**src/rtl/fft_seq_pkg.sv**
```systemverilog
// fft_seq_pkg: shared types and helpers for the FFT sequencer.
//   fft_seq_state_e : sequencer state encoding (all 8 codes used)
//   bitrev          : reverse the low w bits of v (w <= 32)
package fft_seq_pkg;

  typedef enum logic [2:0] {
    IDLE   = 3'd0,
    LOAD   = 3'd1,
    RD     = 3'd2,
    RWAIT  = 3'd3,
    BF     = 3'd4,
    WR     = 3'd5,
    UNLOAD = 3'd6,
    DONE   = 3'd7
  } fft_seq_state_e;

  function automatic logic [31:0] bitrev(input logic [31:0] v, input int unsigned w);
    logic [31:0] r;
    r = '0;
    for (int unsigned i = 0; i < w && i < 32; i++) begin
      r[i[4:0]] = v[5'(w - 1 - i)];
    end
    return r;
  endfunction

endpackage

```
**src/rtl/fft_bf_addr_gen.sv**
```systemverilog
// fft_bf_addr_gen: combinational radix-2 DIT butterfly address generator.
//   stage_i  : current stage s
//   k_i      : butterfly index within the stage
//   addr_a_o : top operand address     (grp*2h + pos)
//   addr_b_o : bottom operand address  (addr_a + h)
//   tw_idx_o : twiddle ROM index       (pos << (LOG2N-1-s))
module fft_bf_addr_gen #(
  parameter int unsigned LOG2N = 4,
  parameter int unsigned AW    = LOG2N,
  parameter int unsigned SW    = $clog2(LOG2N + 1)
) (
  input  logic [SW-1:0] stage_i,
  input  logic [AW-2:0] k_i,
  output logic [AW-1:0] addr_a_o,
  output logic [AW-1:0] addr_b_o,
  output logic [AW-2:0] tw_idx_o
);

  logic [AW-1:0] k_ext;
  logic [AW-1:0] h;
  logic [AW-1:0] pos;
  logic [AW-1:0] grp;
  logic [AW-1:0] a;
  logic [SW-1:0] tw_sh;

  always_comb begin
    k_ext = {1'b0, k_i};
    h     = AW'(1) << stage_i;
    pos   = k_ext & (h - AW'(1));
    grp   = k_ext >> stage_i;
    // pos < h, so OR-ing it under the shifted group equals grp*2h + pos
    a     = (grp << (stage_i + SW'(1))) | pos;
    tw_sh = SW'(LOG2N - 1) - stage_i;
    addr_a_o = a;
    addr_b_o = a + h;
    tw_idx_o = (AW-1)'(pos << tw_sh);
  end

endmodule

```
**src/rtl/fft_seq_ctrl.sv**
```systemverilog
// fft_seq_ctrl: N-point radix-2 DIT FFT sequencer (load / compute / unload).
//   clk_i, rst_ni            : clock, async active-low reset
//   start_i                  : frame start, sampled in IDLE only
//   smp_valid_i/smp_ready_o  : sample input handshake; mem_we_o = valid & ready
//   ld_addr_o                : bit-reversed sample write address
//   rd_en_o, addr_a_o/b_o,
//   tw_idx_o, bf_start_o,
//   res_we_o                 : butterfly read / launch / write-back controls
//   out_valid_o/out_ready_i,
//   out_addr_o               : natural-order unload stream
//   busy_o, done_o, state_o  : status
//   abort_i                  : present only when FFT_SEQ_ABORT_EN is defined
module fft_seq_ctrl
  import fft_seq_pkg::*;
#(
  parameter  int unsigned N_POINTS = 16,
  parameter  int unsigned RD_LAT   = 2,
  parameter  int unsigned BF_LAT   = 1,
  localparam int unsigned LOG2N    = $clog2(N_POINTS),
  localparam int unsigned AW       = LOG2N,
  localparam int unsigned SW       = $clog2(LOG2N + 1)
) (
  input  logic           clk_i,
  input  logic           rst_ni,
  input  logic           start_i,
  input  logic           smp_valid_i,
  output logic           smp_ready_o,
  output logic           mem_we_o,
  output logic [AW-1:0]  ld_addr_o,
  output logic           rd_en_o,
  output logic [AW-1:0]  addr_a_o,
  output logic [AW-1:0]  addr_b_o,
  output logic [AW-2:0]  tw_idx_o,
  output logic           bf_start_o,
  output logic           res_we_o,
  output logic           out_valid_o,
  input  logic           out_ready_i,
  output logic [AW-1:0]  out_addr_o,
  output logic           busy_o,
  output logic           done_o,
  output fft_seq_state_e state_o
`ifdef FFT_SEQ_ABORT_EN
  ,
  input  logic           abort_i
`endif
);

  localparam int unsigned WMAX = (RD_LAT > BF_LAT) ? RD_LAT : BF_LAT;
  localparam int unsigned WW   = $clog2(WMAX + 1);

  localparam logic [AW-1:0] LD_LAST  = AW'(N_POINTS - 1);
  localparam logic [AW-2:0] K_LAST   = (AW-1)'(N_POINTS / 2 - 1);
  localparam logic [SW-1:0] S_LAST   = SW'(LOG2N - 1);
  localparam logic [WW-1:0] RWAIT_LAST = WW'(RD_LAT - 1);
  localparam logic [WW-1:0] BF_LAST    = WW'(BF_LAT - 1);

  fft_seq_state_e state_q, state_d;
  logic [AW-1:0]  ld_cnt_q, ld_cnt_d;
  logic [AW-2:0]  k_q, k_d;
  logic [SW-1:0]  stage_q, stage_d;
  logic [WW-1:0]  wait_q, wait_d;
  logic [AW-1:0]  u_cnt_q, u_cnt_d;

  logic           abort;
  logic [AW-1:0]  gen_a, gen_b;
  logic [AW-2:0]  gen_tw;

  always_comb begin
`ifdef FFT_SEQ_ABORT_EN
    abort = abort_i;
`else
    abort = 1'b0;
`endif
  end

  fft_bf_addr_gen #(
    .LOG2N (LOG2N),
    .AW    (AW),
    .SW    (SW)
  ) u_addr_gen (
    .stage_i  (stage_q),
    .k_i      (k_q),
    .addr_a_o (gen_a),
    .addr_b_o (gen_b),
    .tw_idx_o (gen_tw)
  );

  always_ff @(posedge clk_i or negedge rst_ni) begin
    if (!rst_ni) begin
      state_q  <= IDLE;
      ld_cnt_q <= '0;
      k_q      <= '0;
      stage_q  <= '0;
      wait_q   <= '0;
      u_cnt_q  <= '0;
    end else begin
      state_q  <= state_d;
      ld_cnt_q <= ld_cnt_d;
      k_q      <= k_d;
      stage_q  <= stage_d;
      wait_q   <= wait_d;
      u_cnt_q  <= u_cnt_d;
    end
  end

  always_comb begin
    state_d  = state_q;
    ld_cnt_d = ld_cnt_q;
    k_d      = k_q;
    stage_d  = stage_q;
    wait_d   = wait_q;
    u_cnt_d  = u_cnt_q;

    case (state_q)
      IDLE: begin
        if (start_i) begin
          state_d  = LOAD;
          ld_cnt_d = '0;
          k_d      = '0;
          stage_d  = '0;
          wait_d   = '0;
          u_cnt_d  = '0;
        end
      end
      LOAD: begin
        if (smp_valid_i) begin
          ld_cnt_d = ld_cnt_q + AW'(1);
          if (ld_cnt_q == LD_LAST) begin
            state_d = RD;
          end
        end
      end
      RD: begin
        state_d = RWAIT;
        wait_d  = '0;
      end
      RWAIT: begin
        if (wait_q == RWAIT_LAST) begin
          state_d = BF;
          wait_d  = '0;
        end else begin
          wait_d  = wait_q + WW'(1);
        end
      end
      BF: begin
        if (wait_q == BF_LAST) begin
          state_d = WR;
          wait_d  = '0;
        end else begin
          wait_d  = wait_q + WW'(1);
        end
      end
      WR: begin
        state_d = RD;
        if (k_q == K_LAST) begin
          k_d = '0;
          if (stage_q == S_LAST) begin
            state_d = UNLOAD;
            stage_d = '0;
          end else begin
            stage_d = stage_q + SW'(1);
          end
        end else begin
          k_d = k_q + (AW-1)'(1);
        end
      end
      UNLOAD: begin
        if (out_ready_i) begin
          u_cnt_d = u_cnt_q + AW'(1);
          if (u_cnt_q == LD_LAST) begin
            state_d = DONE;
          end
        end
      end
      DONE:    state_d = IDLE;
      default: state_d = IDLE;
    endcase

    // abort overrides every transition computed above
    if (abort && state_q != IDLE) begin
      state_d  = IDLE;
      ld_cnt_d = '0;
      k_d      = '0;
      stage_d  = '0;
      wait_d   = '0;
      u_cnt_d  = '0;
    end
  end

  logic ld_active;
  logic bf_active;

  always_comb begin
    ld_active   = (state_q == LOAD);
    bf_active   = (state_q == RD) || (state_q == RWAIT) ||
                  (state_q == BF) || (state_q == WR);

    smp_ready_o = ld_active;
    mem_we_o    = smp_valid_i & ld_active;
    ld_addr_o   = ld_active ? AW'(bitrev(32'(ld_cnt_q), AW)) : '0;

    rd_en_o     = (state_q == RD);
    addr_a_o    = bf_active ? gen_a  : '0;
    addr_b_o    = bf_active ? gen_b  : '0;
    tw_idx_o    = bf_active ? gen_tw : '0;
    bf_start_o  = (state_q == BF) && (wait_q == '0);
    res_we_o    = (state_q == WR);

    out_valid_o = (state_q == UNLOAD);
    out_addr_o  = (state_q == UNLOAD) ? u_cnt_q : '0;

    busy_o      = (state_q != IDLE);
    done_o      = (state_q == DONE);
    state_o     = state_q;
  end

endmodule

```
**config.mk**
```make
export PLATFORM = asap7
export DESIGN_NAME = fft_seq_ctrl
export DESIGN_NICKNAME = d
export VERILOG_FILES = /design/src/rtl/fft_seq_pkg.sv /design/src/rtl/fft_bf_addr_gen.sv /design/src/rtl/fft_seq_ctrl.sv
export SDC_FILE = /design/constraint.sdc
export NUM_CORES = 1
export LEC_CHECK = 0
export BUFFER_PORTS_ARGS = -buffer_cell BUFx4_ASAP7_75t_R
export CORE_MARGIN = 0.5
export CORE_UTILIZATION = 43
export CORNER = BC
export DETAILED_ROUTE_END_ITERATION = 7
export MAX_ROUTING_LAYER = M5
export PLACE_DENSITY = 0.65
export SYNTH_ARGS = -nofsm -noshare
export SYNTH_HDL_FRONTEND = slang
export SYNTH_SLANG_ARGS = --single-unit
export TNS_END_PERCENT = 50
```
**constraint.sdc**
```tcl
# times in ps, capacitances in fF
create_clock -name clk_i -period 200 [get_ports clk_i]
set_input_delay 60 -clock clk_i [delete_from_list [all_inputs] [get_ports clk_i]]
set_output_delay 60 -clock clk_i [all_outputs]
set_load 5 [all_outputs]
```
==> results of run 1 <==
==> through the flow <==
stage	setup WS, ps	instance area (µm²)	instances
2_1_floorplan	-10.8	24.3	210
3_3_place_gp	-0.0122	30.6	316
3_5_place_dp	-1.33	30.6	316
4_1_cts	-37.3	32.7	328
5_1_grt	-42.2	33.7	332
6_report	-36.8	33.7	332
==> worst max-delay path by stage <==
stage,from,end,slack (ps)
2_1_floorplan,state_o[1],addr_b_o[1],-11
3_3_place_gp,state_o[2],addr_b_o[1],-0.01
3_5_place_dp,stage_q[1],addr_b_o[1],-1
4_1_cts,stage_q[0],addr_b_o[2],-37
5_1_grt,state_o[1],tw_idx_o[0],-42
6_report,state_o[1],tw_idx_o[0],-37
==> registers in the layout (all words and copies together) (netlist names) <==
signal / cells
state_o: 3
k_q: 3
ld_cnt_q: 4
u_cnt_q: 4
stage_q: 3
wait_q: 2
==> layout make-up <==
cell class                      instances  area (µm²)  area share [%]
Tie cell                               19       0.831            2.47
Timing Repair Buffer                   75        8.51            25.3
Multi-Input combinational cell        135        13.9            41.2
Tap cell                               54        1.57            4.68
Inverter                               26        1.37            4.07
Sequential cell                        19        7.20            21.4
Clock buffer                            4       0.292           0.867
==> cell usage in the layout, fill, tap and decap left out, types with 2 or more instances in the layout <==
| cell | instances |
|---|---|
| OR2x2 | 6 |
| BUFx4f | 3 |
| OA21x2 | 9 |
| OAI21x1 | 4 |
| AND2x2 | 3 |
| INVx2 | 2 |
| DFFASRHQNx1 | 19 |
| AND4x2 | 2 |
| AO21x1 | 15 |
| NAND2x1 | 9 |
| OR3x1 | 12 |
| INVx1 | 20 |
| OA211x2 | 4 |
| OAI22x1 | 2 |
| NAND2x2 | 2 |
| BUFx6f | 29 |
| BUFx3 | 31 |
| AND3x1 | 15 |
| AOI21x1 | 7 |
| OR4x1 | 5 |
| AO22x1 | 2 |
| XNOR2x2 | 2 |
| NOR2x1 | 15 |
| AND4x1 | 5 |
| TIEHIx1 | 19 |
| BUFx2 | 4 |
| AND2x4 | 5 |
| BUFx4 | 12 |
==> worst max-delay path: cells and delay by family (launching register included) <==
kind / cells / cell delay [ps]
xor gates and xnor gates: 1 / 36
and+or+nand+nor: 2 / 31
buffers and inverters: 2 / 22
DFF: 1 / 52
==> routing by layer <==
layer	GRT usage (%)	up-vias	wire (µm)
M7	-	-	0
M6	-	0	0
M5	2.47	0	9
M4	1.21	15	27
M3	17.8	82	230
M2	20.3	1052	199
M1	-	807	-
==> logic make-up (layout without fill, tap and decap cells) <==
kind of cell | after synthesis | in the layout | synth area share [%]
DFF | 19 | 19 | 31.1
xor gates and xnor gates | 3 | 3 | 2.08
buffers and inverters | 37 | 105 | 9.83
and+or+nand+nor | 84 | 84 | 34.3
AOI/OAI and AO/OA | 48 | 48 | 22.5
other | 1 | 19 | 0.189
==> synthesized netlist by cell type, types with 4 or more instances <==
cell type,n
OR2x2,6
AND3x1,15
BUFx2,7
DFFASRHQNx1,19
AND4x1,5
AOI21x1,7
INVx1,21
AND2x2,7
AO21x1,15
NAND2x1,9
OAI21x1,4
INVx2,4
OR4x1,5
NOR2x1,15
OA21x2,9
OA211x2,4
OR3x1,12
==> power by group <==
part	internal, µW	switching, µW
Sequential	97.9	1.12
Combinational	3.96	8.91
Clock	26.8	44.7
Total	129	54.7
==> what timing repair did <==
action / 4_1_cts / 5_1_grt
hold buffers: 0 / 0
pin swaps: 10 / 9
setup buffers: 8 / 4
endpoints found under the setup margin: 30 / 31
gates resized for setup: 45 / 20
==> flow_summary_export.csv, run 1 <==
group,metric,value,unit
final_layout,drive_above_1_share,45.3,%
final_layout,utilization,63.3,%
yosys,synth_seq_cells,19,
status,violations,"negative setup slack",
yosys,syn_inst,192,
critical_path,critPathCaptureType,"primary output",
yosys,synth_top_area_share,31.1,%
sta,rsz0062_at_grt,"true",
sta,finalSetupTns,-811,ps
yosys,synthTopCellsByArea,"DFFASRHQNx1 31%, AND3x1 5.7%, AO21x1 5.7%, NOR2x1 5.7%, OR3x1 4.5%",
final_layout,syn_to_final_growth,45.4,%
worst_hold_path,hold_path.class,"in -> async",
sta,fin_ws,-36.8,ps
sta,max_freq,4220,MHz
sta,finalCritPeriodShare,118,%
floorplan,die_area,69.5,µm²
power,finalPower,183,µW
drt,drc,0,
clocking,clk_path_buf_depth,2,
critical_path,path_max_fanout,8,
critical_path,required,140,ps
clocking,h-tree-depth,1,
clocking,cts_tree,"done",
sta,min_period,237,ps
place,gp_congestion,0.596,
critical_path,cp-start-kind,"flip-flop",
critical_path,cpPeakStageDelay,52,ps
clocking,worstSkewPairLatency,34,ps
drt,first_pass_iters,3,
yosys,avgSynthCellArea,0.121,µm²
clocking,cts.sinks,19,
power,irDropWorstVdd,0.00225,V
drt,drtIter0Drc,18,
sta,whs,26.9,ps
yosys,synth_cell_types,37,
floorplan,die_x,8.34,µm
drt,vias,1956,
place,port_buffers,34,
sta,tightestPinTransition,43.9,ps
global_routing,grt_pass1_vias,1793,
sta,setup_viol,32,
yosys,synth_area,23.1,µm²
critical_path,r2r_start,"state_o[2]",
final_layout,nets,284,
yosys,synthArstFlopShare,100,%
yosys,yosysSeqAreaShare,31.1,%
sta,clock_skew,2.26,ps
power,power.density,5450,nW/µm²
final_layout,diodes,0,
flow_run,maxCapViolations,0,
drt,ant_nets,0,
critical_path,path_cells,"XOR2x2, NAND2x1, OR3x1, INVx1, BUFx6f",
drt,drt_wl_total,466,µm
floorplan,coreArea,53.1,µm²
sta,slew_headroom,86.3,%
yosys,yosysTopAreaCell,"DFFASRHQNx1",
clocking,cts_made_buffers,3,
global_routing,grt_max_degree,23,
clocking,path_clk_slew,24,ps
clocking,root_buffer,"BUFx2",
sta,maxSlewViolCount,0,
floorplan,io_pins,35,
critical_path,r2r-end,"u_cnt_q[1]",
yosys,synthFlopType,"DFFASRHQNx1",
power,p_leak,0.0291,µW
floorplan,start_util,43.5,%
place,dpl.hpwl,353,µm
final_layout,num-fill-cells,306,
critical_path,slowest_stage,"DFFASRHQNx1",
sta,hold_viol,0,
floorplan,die_h,8.34,µm
status,outcome,"finished with violations",
critical_path,path_class,"reg -> out",
global_routing,track_usage,11.2,%
critical_path,reg2reg_slack,-8,ps
critical_path,cp.arrival,177,ps
yosys,ys_warn_count,1,
drt,vias_per_cell,5.89,
floorplan,rows,27,
drt,routedWlPerCell,1.40,µm
global_routing,grt_overflow,0,
global_routing,grt_pass1_wl,763,µm
critical_path,r2r_cells,9,
Power figures use the tool's default switching activity.
==> inputs of run 2 (changes only) <==
--- a/config.mk
+++ b/config.mk
@@ -10,6 +10,7 @@
 export CORE_UTILIZATION = 43
 export CORNER = BC
 export DETAILED_ROUTE_END_ITERATION = 7
+export GPL_TIMING_DRIVEN = 0
 export MAX_ROUTING_LAYER = M5
 export PLACE_DENSITY = 0.65
 export SYNTH_ARGS = -nofsm -noshare
==> constraint.sdc (replaced) <==
# times in ps, capacitances in fF
create_clock -name clk_i -period 270 [get_ports clk_i]
set_input_delay 81 -clock clk_i [delete_from_list [all_inputs] [get_ports clk_i]]
set_output_delay 81 -clock clk_i [all_outputs]
set_load 5 [all_outputs]
==> run 2 against run 1 <==
The flow still finishes with violations (negative setup slack); register-to-register slack gained 79 ps; global-route usage is essentially flat; first-iteration DRC count grew 120%; non-clock buffer count shrank 9; sequential share of layout area grew 1.0 points; cell count shrank 2.7%; critical endpoint unchanged; largest power group is now the clock network.
==> flow_summary_export.csv, run 2 (synthesis results as in run 1) <==
group,metric,value,unit
sta,hold_viol,0,
final_layout,layout_common_cells,"25 x BUFx4, 20 x BUFx3, 20 x INVx1",
worst_hold_path,hold_path.class,"reg -> reg",
critical_path,cp.arrival,190,ps
place,dp_slack,21.9,ps
sta,fin_ws,-1.41,ps
status,violations,"negative setup slack",
floorplan,die_x,8.34,µm
final_layout,largestRegisters,"ld_cnt_q (4), u_cnt_q (4)",
power,power.density,4950,nW/µm²
worst_hold_path,holdPathEnd,"ld_cnt_q[3]",
sta,slew_headroom,86.1,%
place,gp_congestion,0.565,
place,dp_cells,298,
clocking,path_clk_slew,27,ps
global_routing,grt_max_degree,20,
clocking,cts_tree,"done",
final_layout,ff_latch_area,7.20,µm²
sta,maxSlewViolCount,0,
final_layout,design_area,32.1,µm²
clocking,worstSkewPairLatency,35,ps
final_layout,nets,275,
floorplan,start_util,43.5,%
power,power.internal,116,µW
sta,setup_viol,1,
sta,finalCritPeriodShare,101,%
floorplan,coreArea,53.1,µm²
drt,vias_per_cell,6.11,
clocking,h-tree-depth,1,
drt,drc,0,
clocking,hold_buffers,0,
global_routing,grt_pass1_wl,764,µm
global_routing,grt_pass1_vias,1760,
power,comb_power_share,6.0,%
critical_path,r2r-end,"u_cnt_q[1]",
final_layout,multi_input_area,13.7,µm²
global_routing,grt_overflow,0,
floorplan,io_pins,35,
floorplan,die_area,69.5,µm²
final_layout,syn_to_final_growth,38.9,%
critical_path,path_max_fanout,8,
flow_run,maxCapViolations,0,
critical_path,required,189,ps
critical_path,r2r_start,"state_o[1]",
final_layout,num-fill-cells,332,
sta,clock_skew,2.95,ps
power,switchingPower,43.3,µW
final_layout,diodes,0,
status,outcome,"finished with violations",
floorplan,die_h,8.34,µm
clocking,root_buffer,"BUFx2",
clocking,cts_made_buffers,3,
sta,min_period,271,ps
sta,rsz0062_at_grt,"true",
sta,max_freq,3680,MHz
critical_path,critPathCaptureType,"primary output",
drt,drtIter0Drc,40,
critical_path,reg2reg_slack,71,ps
sta,tightestPinTransition,44.6,ps
drt,routedWlPerCell,1.48,µm
drt,vias,1975,
power,seq_power_share,46.2,%
drt,drt_wl_total,479,µm
floorplan,rows,27,
drt,ant_nets,0,
power,p_leak,0.0263,µW
power,clock_power_share,47.8,%
final_layout,final_common_cell,"BUFx4",
final_layout,stdcell_count,323,
worst_hold_path,holdPathStages,1,
place,port_buffers,34,
global_routing,track_usage,11.2,%
final_layout,drive_above_1_share,43.1,%
power,irDropWorstVdd,0.00156,V
critical_path,r2r_cells,8,
place,placed_area,29.0,µm²
power,switching_share,27.2,%
clocking,cts.sinks,19,
clocking,clk_path_buf_depth,2,
worst_hold_path,min_from,"ld_cnt_q[3]",
critical_path,cp-start-kind,"flip-flop",
place,dpl.hpwl,339,µm
drt,first_pass_iters,4,
critical_path,path_class,"reg -> out",
## run 2: cell count changes in the layout (fill, tap and decap cells not counted), moves of 2 or more
cell and change:
BUFx4 +13, BUFx2 +3, BUFx6f -21, INVx2 +3, BUFx4f +4, AND2x4 -4
BUFx3 -11, AND2x2 +4, BUFx12f +2
## run 2: worst max-delay path by stage
stage                          start          end
after floorplan           state_o[1]  addr_b_o[1]
after global placement    state_o[1]  addr_b_o[1]
after detailed placement  state_o[1]  addr_b_o[1]
after CTS                 state_o[2]  addr_b_o[1]
after global routing      state_o[1]  tw_idx_o[0]
final                     state_o[2]  tw_idx_o[0]
## run 2: metrics by stage
step           TNS, ps  hold WS, ps  power (µW)  utilization (%)
2_1_floorplan        0         41.7        80.3                -
3_3_place_gp         0         43.7        85.4             54.5
3_5_place_dp         0         44.7        85.5             54.5
4_1_cts          -4.21         45.1         160             57.8
5_1_grt          -8.58         43.9         164             60.5
6_report         -1.41         45.5         159             60.5
## run 2: critical path, stage by stage, from the launching register on
cell and delay (ps):
DFFASRHQNx1 47, BUFx6f 18, XOR2x2 33, NAND2x1 11, OR3x1 22, INVx1 8, BUFx6f 14
## run 2: final cells by class
class                      instances  share of cell area (%)
timing repair buffer              55                    17.5
multi-input combinational        135                    42.6
inverter                          26                    3.95
clock buffer                       4                    1.41
tie                               19                    2.59
tap                               54                    4.90
sequential                        19                    22.4
buffer                            11                    4.63
## run 2: per-layer routing
layer	track usage, %	wire [µm]	vias to the layer above
M1	-	-	789
M2	21.9	215	1085
M3	16.7	226	86
M4	1.28	26	15
M5	2.28	11	0
M6	-	0	0
M7	-	0	-
## run 2: power groups by stage
stage	Clock (µW)	Combinational (µW)	Sequential (µW)
2_1_floorplan	0	4.59	75.7
3_3_place_gp	0	9.57	75.8
3_5_place_dp	0	9.67	75.8
4_1_cts	77.0	9.68	73.4
5_1_grt	80.4	10.3	73.5
6_report	76.0	9.61	73.4
## run 2: what timing repair did
item                       CTS  global route
setup buffers               10            11
resized for setup           12            12
setup endpoints to repair    9            10
pin swaps                    4             5
==> inputs of run 3 (changes only) <==
--- a/config.mk
+++ b/config.mk
@@ -7,12 +7,13 @@
 export LEC_CHECK = 0
 export BUFFER_PORTS_ARGS = -buffer_cell BUFx4_ASAP7_75t_R
 export CORE_MARGIN = 0.5
-export CORE_UTILIZATION = 43
+export CORE_UTILIZATION = 45
 export CORNER = BC
 export DETAILED_ROUTE_END_ITERATION = 7
 export GPL_TIMING_DRIVEN = 0
 export MAX_ROUTING_LAYER = M5
-export PLACE_DENSITY = 0.65
+export PLACE_DENSITY = 0.67
+export REMOVE_ABC_BUFFERS = 1
 export SYNTH_ARGS = -nofsm -noshare
 export SYNTH_HDL_FRONTEND = slang
 export SYNTH_SLANG_ARGS = --single-unit
==> run 3 against run 2 <==
The run now ends clean; core utilization is 1.7 points higher; final area is 3.1% lower; maximum frequency is 0.67% higher; clock power is 1% lower; worst hold slack worse by 0.59 ps; count of clock-buffer cells in the layout stayed put; critical path depth is 1 lower; routed wire length is 3.8% lower; non-clock buffer count is 10 lower; die area is 3.9% lower; register-to-register slack worse by 11 ps; cell count is 3.7% lower.
==> flow_summary_export.csv, run 3 (synthesis results as in run 1) <==
group,metric,value,unit
sta,hold_viol,0,
global_routing,track_usage,11.5,%
worst_hold_path,min_from,"ld_cnt_q[3]",
clocking,worstSkewPairLatency,35,ps
floorplan,start_util,46.2,%
place,dpl.hpwl,328,µm
final_layout,largestRegisters,"ld_cnt_q (4), u_cnt_q (4)",
critical_path,required,189,ps
worst_hold_path,hold_path.class,"reg -> reg",
final_layout,diodes,0,
critical_path,cp-start-kind,"flip-flop",
final_layout,ff_latch_area,7.20,µm²
critical_path,path_class,"reg -> out",
floorplan,die_h,8.17,µm
final_layout,num-fill-cells,327,
clocking,cts_made_buffers,3,
critical_path,path_buf_inv,3,
critical_path,cpPeakStageDelay,49,ps
final_layout,multi_input_area,13.9,µm²
drt,first_pass_iters,3,
drt,drc,0,
floorplan,io_pins,35,
flow_run,maxCapViolations,0,
drt,ant_nets,0,
final_layout,layout_common_cells,"24 x BUFx4, 21 x INVx1, 19 x DFFASRHQNx1, 19 x TIEHIx1, 17 x BUFx3",
drt,drtIter0Drc,12,
sta,clock_skew,4.09,ps
global_routing,grt_pass1_vias,1798,
place,placed_area,27.9,µm²
sta,finalSetupTns,0,ps
global_routing,grt_pass1_wl,772,µm
clocking,cts.sinks,19,
critical_path,crit_start,"state_o[2]",
global_routing,use_m3,17.5,%
critical_path,crit_top_cell,"BUFx6f",
clocking,cts_tree,"done",
critical_path,cpLargestDelayFamily,"flip-flops",
clocking,h-tree-depth,1,
final_layout,drive_above_1_share,41.3,%
final_layout,syn_to_final_growth,34.5,%
place,gp_congestion,0.567,
drt,vias_per_cell,6.07,
critical_path,cp.arrival,189,ps
global_routing,grt_max_degree,20,
sta,finalCritPeriodShare,99.9,%
drt,routedWlPerCell,1.48,µm
critical_path,r2r_start,"state_o[1]",
sta,max_freq,3710,MHz
critical_path,critPathCaptureType,"primary output",
global_routing,use_m4,1.93,%
sta,slew_headroom,84.5,%
clocking,hold_buffers,0,
final_layout,final_common_cell,"BUFx4",
floorplan,die_x,8.17,µm
drt,vias,1889,
critical_path,path_max_fanout,5,
global_routing,grt_overflow,0,
power,p_leak,0.0245,µW
sta,tightestPinTransition,49.6,ps
clocking,clk_path_buf_depth,2,
global_routing,busiest_layer,"M2",
sta,rsz0062_at_grt,"true",
clocking,root_buffer,"BUFx2",
critical_path,path_cells,"BUFx3, XOR2x2, BUFx6f, AND4x1, BUFx6f",
final_layout,nets,265,
power,irDropWorstVdd,0.00171,V
status,outcome,"completed",
floorplan,coreArea,50.0,µm²
place,port_buffers,34,
floorplan,die_area,66.7,µm²
floorplan,rows,26,
sta,setup_viol,0,
final_layout,design_area,31.1,µm²
sta,min_period,270,ps
power,power.density,5070,nW/µm²
global_routing,use_m2,21.1,%
sta,maxSlewViolCount,0,
critical_path,slowest_stage,"DFFASRHQNx1",
drt,drt_wl_total,461,µm
clocking,path_clk_slew,27,ps
==> run 3: changes by cell type in the layout (fill, tap and decap cells not counted), sizes merged <==
cell  before  now
BUF       70   60
==> run 3: worst reg2reg max path, stage by stage (launching register included) <==
cell and delay [ps]:
DFFASRHQNx1 53, BUFx6f 18, BUFx3 15, BUFx6f 16, AND4x2 36, NOR2x1 13
OR3x1 21, OA21x2 13, OAI22x1 10
==> run 3: repair_timing <==
item / in CTS / in global routing
pin swaps: 0 / 8
setup endpoints to repair: 30 / 11
gates resized for setup: 1 / 19
setup buffers: 15 / 7
==> run 3: layout make-up <==
class	instances	share of cell area, %
Tap cell	52	4.87
Inverter	26	3.98
Multi-Input combinational cell	135	44.5
Tie cell	19	2.67
Timing Repair Buffer	56	19.4
Sequential cell	19	23.1
Clock buffer	4	1.45
==> run 3: path summary, 6_finish.rpt <==
check,to,slack (ps),cells past startpoint
setup / recovery,tw_idx_o[1],0.4,5
hold / removal,ld_cnt_q[3],45,1
setup reg to reg,ld_cnt_q[1],60,8
hold reg to reg,ld_cnt_q[3],45,1
max in group asynchronous,k_q[0],209,1
min in group asynchronous,wait_q[0],46,1
==> run 3: report_power, final <==
group / internal, µW / switching, µW
combinational: 2.94 / 6.69
clock: 40.1 / 34.9
sequential: 72.5 / 0.832
==> run 3: metrics by stage <==
stage | power, µW | hold slack, ps | worst slack [ps] | utilization [%] | std cells
floorplan | 80.3 | 41.7 | 3.03 | - | 199
global placement | 85.4 | 43.7 | -18.8 | 55.7 | 285
detailed placement | 85.4 | 44.0 | -20.0 | 55.7 | 285
CTS | 159 | 45.1 | -2.92 | 59.6 | 304
global route | 162 | 46.1 | -5.00 | 62.2 | 311
finish | 158 | 44.9 | 0.391 | 62.2 | 311
==> run 3: layer usage <==
layer	share of wire (%)	wire length (µm)
M2	41	190
M3	49	226
M5	2.8	13
M7	0	0
M6	0	0
M4	6.5	30
